[src/rtl/stopwatch_cu.sv]
// stopwatch_cu: RUN/STOP/CLEAR sequencer for the stopwatch datapath.
// Events come from debounced buttons and ASCII commands in the UART RX FIFO.
module stopwatch_cu (
    input  logic       clk,
    input  logic       rst,
    input  logic       btn_run_stop,
    input  logic       btn_clear,
    input  logic       rx_empty,
    input  logic [7:0] rx_rdata,
    output logic       rx_rd,
    input  logic       tx_full,
    output logic       tx_push,
    output logic [7:0] tx_wdata,
    output logic       run_stop,
    output logic       clear
);

    typedef enum logic [1:0] {
        ST_STOP  = 2'd0,
        ST_RUN   = 2'd1,
        ST_CLEAR = 2'd2
    } state_t;

    typedef enum logic {
        RD_IDLE = 1'b0,
        RD_EVAL = 1'b1
    } rd_t;

    localparam logic [7:0] ACK_RS  = 8'h52;
    localparam logic [7:0] ACK_CL  = 8'h43;
    localparam logic [7:0] ACK_SP  = 8'h53;
    localparam logic [7:0] ACK_BAD = 8'h3F;

    state_t     state;
    state_t     state_nxt;
    rd_t        rd_state;
    rd_t        rd_nxt;

    logic       cmd_rs;
    logic       cmd_cl;
    logic       cmd_sp;
    logic       btn_any;
    logic       uart_take;
    logic       ev_rs;
    logic       ev_cl;
    logic       ev_sp;
    logic       ack_push;
    logic [7:0] ack_code;

    // Decode the byte sampled in EVAL; case is folded by matching both codes.
    always_comb begin
        cmd_rs = (rx_rdata == 8'h52) || (rx_rdata == 8'h72);
        cmd_cl = (rx_rdata == 8'h43) || (rx_rdata == 8'h63);
        cmd_sp = (rx_rdata == 8'h53) || (rx_rdata == 8'h73);
    end

    // Merge sources: buttons beat the UART byte, and clear beats run/stop.
    always_comb begin
        btn_any   = btn_run_stop | btn_clear;
        uart_take = (rd_state == RD_EVAL) & ~btn_any;
        ev_cl     = btn_clear | (uart_take & cmd_cl);
        ev_rs     = (btn_run_stop & ~btn_clear) | (uart_take & cmd_rs);
        ev_sp     = uart_take & cmd_sp;
    end

    // Acknowledgement for a byte that was actually evaluated.
    always_comb begin
        ack_push = uart_take & ~tx_full;
        if (cmd_rs)
            ack_code = ACK_RS;
        else if (cmd_cl)
            ack_code = ACK_CL;
        else if (cmd_sp)
            ack_code = ACK_SP;
        else
            ack_code = ACK_BAD;
    end

    // Control FSM and reader state registers.
    always_ff @(posedge clk or negedge rst) begin
        if (!rst) begin
            state    <= ST_STOP;
            rd_state <= RD_IDLE;
        end else begin
            state    <= state_nxt;
            rd_state <= rd_nxt;
        end
    end

    // Control FSM next state; CLEAR is a one-cycle transient.
    always_comb begin
        state_nxt = state;
        case (state)
            ST_STOP: begin
                if (ev_cl)
                    state_nxt = ST_CLEAR;
                else if (ev_rs)
                    state_nxt = ST_RUN;
            end
            ST_RUN: begin
                if (ev_rs || ev_sp)
                    state_nxt = ST_STOP;
            end
            ST_CLEAR: state_nxt = ST_STOP;
            default:  state_nxt = ST_STOP;
        endcase
    end

    // Reader next state: pop in IDLE, evaluate the byte the cycle after.
    always_comb begin
        rd_nxt = rd_state;
        case (rd_state)
            RD_IDLE: begin
                if (!rx_empty)
                    rd_nxt = RD_EVAL;
            end
            RD_EVAL: rd_nxt = RD_IDLE;
            default: rd_nxt = RD_IDLE;
        endcase
    end

    // Outputs decoded from registered state; no pop while held in reset.
    always_comb begin
        run_stop = (state == ST_RUN);
        clear    = (state == ST_CLEAR);
        rx_rd    = rst & (rd_state == RD_IDLE) & ~rx_empty;
    end

    // Registered TX push; the data byte holds its last value between pushes.
    always_ff @(posedge clk or negedge rst) begin
        if (!rst) begin
            tx_push  <= 1'b0;
            tx_wdata <= 8'h00;
        end else begin
            tx_push <= ack_push;
            if (ack_push)
                tx_wdata <= ack_code;
        end
    end

endmodule

[config.mk]
export PLATFORM = asap7
export DESIGN_NAME = stopwatch_cu
export DESIGN_NICKNAME = d
export VERILOG_FILES = /design/src/rtl/stopwatch_cu.sv
export SDC_FILE = /design/constraint.sdc
export NUM_CORES = 1
export LEC_CHECK = 0
export BUFFER_PORTS_ARGS = -buffer_cell BUFx2_ASAP7_75t_R
export CAP_MARGIN = 20
export CORE_MARGIN = 0.75
export CORE_UTILIZATION = 35
export CORNER = BC
export CTS_BUF_LIST = BUFx8_ASAP7_75t_R
export DETAILED_ROUTE_END_ITERATION = 16
export MAX_ROUTING_LAYER = M5
export PLACE_DENSITY = 0.62
export SETUP_SLACK_MARGIN = 2.0
export SYNTH_ARGS = -nofsm -noshare
export SYNTH_HDL_FRONTEND = slang
export SYNTH_SLANG_ARGS = --single-unit
[constraint.sdc]
# times in ps, capacitances in fF
create_clock -name clk -period 240 [get_ports clk]
set_input_delay 12 -clock clk [delete_from_list [all_inputs] [get_ports clk]]
set_output_delay 12 -clock clk [all_outputs]
set_load 0.5 [all_outputs]
-- After elaboration in Yosys (flattened, before gate mapping)
Cells that the tools add are included.
- eq/ne operators: 10
- muxes and demuxes: 9
- bitwise operators: 16
- reduce and logical (&&, ||, !) cells: 6
- operator list (cell ; count):
    8-bit by 7-bit equality test with 1-bit output, second input constant ; 6
    7-bit 2-to-1 mux ; 3
    1-bit bitwise AND ; 8
    2-bit 2-to-1 mux ; 3
    1-bit NOT ; 5
    1-bit logical OR ; 4
    2-bit case mux with 2 select lines ; 1
    3-bit != test, second input constant ; 1
    1-bit bitwise OR ; 3
    2-bit by 1-bit equality test with 1-bit output, second input constant ; 1
    2-bit equality test, second input constant ; 1
    2-bit zero test ; 1
    2-bit by 1-bit != test with 1-bit output, second input constant ; 1
    1-bit case mux with 2 select lines ; 1
    2-bit AND reduction ; 1
    1-bit 2-to-1 mux ; 1
- flip-flop bits (word level): 12
- input bits: 14
- output and inout bits: 12
- word-level logic and storage cells: 45

-- Depth between registers and ports, before layout
- depth after elaboration: 8
- mapped depth: 6
- depth with buffers taken out: 5

-- Least setup slack after synthesis
Ideal clock, no wire load.
- path kind: flip-flop to flip-flop
- start: reg rd_state
- end: reg tx_wdata[6]
- library setup time: 14.6 ps
- arrival time: 136.7 ps
- data required time: 225.4 ps
- path slack: 88.7 ps
- cell stages (with the launch flop): 6
- buffers on the path: 1
- period minus slack after synthesis: 151.3 ps
- path through: DFFASRHQNx1 > OR4x1 > BUFx6f > INVx6 > OA211x2 > AO21x2
- longest elaborated chain between the ends: 2
- RTL lines (item ; RTL line ; source):
    from (decl) ; 36 ; rd_t rd_state;
    from (signal assigned) ; 86 ; rd_state <= rd_nxt;
    1-bit bitwise AND ; 60 ; uart_take = (rd_state == RD_EVAL) & ~btn_any;
    1-bit bitwise AND ; 68 ; ack_push = uart_take & ~tx_full;
    net ack_push ; 47 ; logic ack_push;
    to (signal assigned) ; 137 ; tx_wdata <= ack_code;
    to (decl) ; 13 ; output logic [7:0] tx_wdata,
The timed path passes the listed nets, and every way through them passes these cells.
A chain may end at the register's enable or synchronous reset.

-- Final worst setup path
Ends and elaborated chain as after synthesis.

==> impl_metrics.csv <==
group,metric,value,unit
logic_synthesis,seq_area_frac_synth,0.431,
critical_path,reg2reg_depth,4,
timing,finalHoldViolCount,0,
floorplan,core_region_area,21.6,um^2
timing,hold_ws,4.43,ps
floorplan,rows,17,
logic_synthesis,netlist_instances,58,
placed_design,dp.cells,118,
cts,h-tree-depth,1,
critical_path,cp-end-kind,"register",
floorplan,dieArea,39.1,um^2
routing,ant_nets,0,
flow_run,maxCapViolCount,0,
layout,antenna_cells,0,
global_route,use_m3,0.0900,
placed_design,placement.cell_area,10.4,um^2
cts,cts.path.max_buffers,2,
routing,drt-wirelength-per-cell,1.02,um
timing,max_freq,5920,MHz
critical_path,r2r_end,"tx_wdata[6]$_DFFE_PN0P_",
timing,fin_skew,0.501,ps
floorplan,fp.dieH,6.26,um
placed_design,portBuffers,23,
power_and_ir_drop,leakagePower,5.70,nW
cts,clk_latency,31,ps
placed_design,gp_congestion,0.506,
routing,routed_wl,127,um
layout,fin_util,0.520,
logic_synthesis,syn-cell-area,7.92,um^2
critical_path,required,259,ps
cts,cts_buffers,3,
placed_design,dpl.hpwl,106,um
timing,fin_setup_tns,0,ps
timing,slew-limit-headroom,0.806,
routing,drt-m2-wl,48,um
global_route,grt_usage,0.0683,
global_route,globalRouteOverflowTotal,0,
routing,dr_wl_m4,7,um
routing,drt_iter0_drc,2,
cts,cts.sinks,9,
layout,final_cells,125,
floorplan,initial_core_util,0.367,
floorplan,die_width,6.26,um
critical_path,rr_startpoint,"rd_state$_DFF_PN0_",
timing,worstMarginPinSlew,62.2,ps
routing,drc,0,
power_and_ir_drop,p_per_area,16800,mW/mm^2
timing,min_period,169,ps
cts,clk_pin_slew,8,ps
logic_synthesis,synth.distinct_cells,22,
critical_path,path_max_fanout,6,
global_route,grt_pass1_wl,230,um
cts,cts_tree,"done",
outcome,status,"complete, no violations",
global_route,grt_start_max_net_pins,10,
global_route,grtUsagem4,0.0269,
global_route,grt_pass1_vias,600,
routing,routed-wl-m3,55,um
timing,setup_viol,0,
critical_path,reg2reg_slack,71,ps
routing,routed-via-count,569,
layout,nNetsFinal,106,
logic_synthesis,syn_avg_cell_area,0.137,um^2
critical_path,worstPathArrival,188,ps
timing,min_period_over_period,0.704,
worst_hold_path,hp-class,"primary input to async pin",
layout,fin_area,11.2,um^2
routing,routed_via_density,4.55,
timing,rsz0062_at_grt,"no",
global_route,grt-busiest-layer,"M2",
power_and_ir_drop,ir_drop,0.00697,V
critical_path,start_kind,"register",
cts,cts-root-buf,"BUFx8",
logic_synthesis,yosys_warnings,1,
floorplan,io_pins,26,
timing,slew_viol_final,0,
layout,area_delta_synth_final,41.6,%
critical_path,critical_path_class,"register to register",
logic_synthesis,synth_seq_cells,9,
global_route,use_m2,0.102,
routing,drtPass1Iterations,3,
layout,drive_gt1_frac,0.418,
layout,fillCellCount,112,
[timing repair]
item                                   in CTS  in global routing
hold buffers                                3                  0
setup buffers                               0                  0
gates resized for setup                     0                  0
endpoints found under the hold margin      10                  0
[per-stage QoR]
step	power, W	worst slack [ps]
3_3_place_gp	0.000109	71.9
3_5_place_dp	0.000109	70.4
6_report	0.000188	71.2
5_1_grt	0.000196	65.4
2_1_floorplan	0.000102	88.7
4_1_cts	0.000189	70.2
[registers in the layout, indices dropped and copies added (netlist names)]
register / cells
tx_wdata: 5
state: 2
rd_state: 1
tx_push: 1
[routing by layer]
layer  up-vias  share of wire
M1         236              -
M2         284           0.38
M3          31           0.43
M4          18          0.055
M5           0           0.12
M6           0              0
M7           -              0
[critical path: stages (launching register included)]
cell         delay [ps]
DFFASRHQNx1          53
OR4x1                54
INVx6                11
OA211x2              23
AO21x2               13
[cell usage after synthesis]
cell,n,area share
NOR3x1,1,0.020
AO21x1,3,0.033
NOR2x1,3,0.033
BUFx6f,2,0.037
AND4x1,2,0.026
OA211x2,2,0.029
TIEHIx1,1,0.0055
XOR2x1,1,0.022
BUFx2,3,0.028
AO31x2,2,0.059
INVx1,13,0.072
OR4x1,1,0.013
INVx6,1,0.015
AND2x2,2,0.022
TIELOx1,1,0.0055
AOI211x1,1,0.022
AND3x1,4,0.044
AOI21x1,3,0.044
DFFASRHQNx1,9,0.43
AO21x2,1,0.013
AND4x2,1,0.015
NAND2x1,1,0.011
[where the power goes]
| part | switching, W | leakage (nW) | internal [W] | total (W) |
|---|---|---|---|---|
| registers | 0.00000938 | 1.06 | 0.0000525 | 0.0000619 |
| clock network | 0.0000218 | 0.473 | 0.0000573 | 0.0000790 |
| logic | 0.0000192 | 4.17 | 0.0000281 | 0.0000472 |
[final cells by class]
type	count	area, um^2	area share
Clock buffer	3	0.525	0.0468
Clock inverter	1	0.0437	0.00390
Inverter	14	0.685	0.0611
Multi-Input combinational cell	28	3.22	0.287
Sequential cell	9	3.41	0.304
Tap cell	34	0.991	0.0884
Tie cell	10	0.437	0.0390
Timing Repair Buffer	26	1.90	0.169
[worst max path at each step]
stage                             startpoint                      end  slack [ps]  depth (start not counted)
after floorplan           rd_state$_DFF_PN0_  tx_wdata[6]$_DFFE_PN0P_          89                          5
after global placement    rd_state$_DFF_PN0_  tx_wdata[6]$_DFFE_PN0P_          72                          4
after detailed placement  rd_state$_DFF_PN0_  tx_wdata[6]$_DFFE_PN0P_          70                          4
after CTS                 rd_state$_DFF_PN0_  tx_wdata[6]$_DFFE_PN0P_          70                          4
after global routing      rd_state$_DFF_PN0_  tx_wdata[6]$_DFFE_PN0P_          65                          4
final                     rd_state$_DFF_PN0_  tx_wdata[6]$_DFFE_PN0P_          71                          4
[layout by cell type (no fill, tap or decap)]
master        n
AND4x2        1
INVx6         1
AO31x2        2
OA211x2       2
AND3x1        4
AOI211x1      1
BUFx8         3
NOR3x1        1
AO21x2        1
XOR2x1        1
NAND2x1       1
TIELOx1       1
BUFx2        26
AND4x1        2
OR4x1         1
AO21x1        3
TIEHIx1       9
NOR2x1        3
AOI21x1       3
DFFASRHQNx1   9
AND2x2        2
INVx1        14
[logic make-up (layout without fill, tap and decap cells)]
kind of cell / count (synthesis) / count (layout) / share of synthesized area
buffers and inverters: 19 / 44 / 0.151
AND/OR/NAND/NOR: 15 / 15 / 0.184
AO/OA/AOI/OAI: 12 / 12 / 0.201
flip-flops: 9 / 9 / 0.431
other: 2 / 10 / 0.0110
XOR/XNOR: 1 / 1 / 0.0221
No activity file was read; power rests on OpenSTA's default activity.
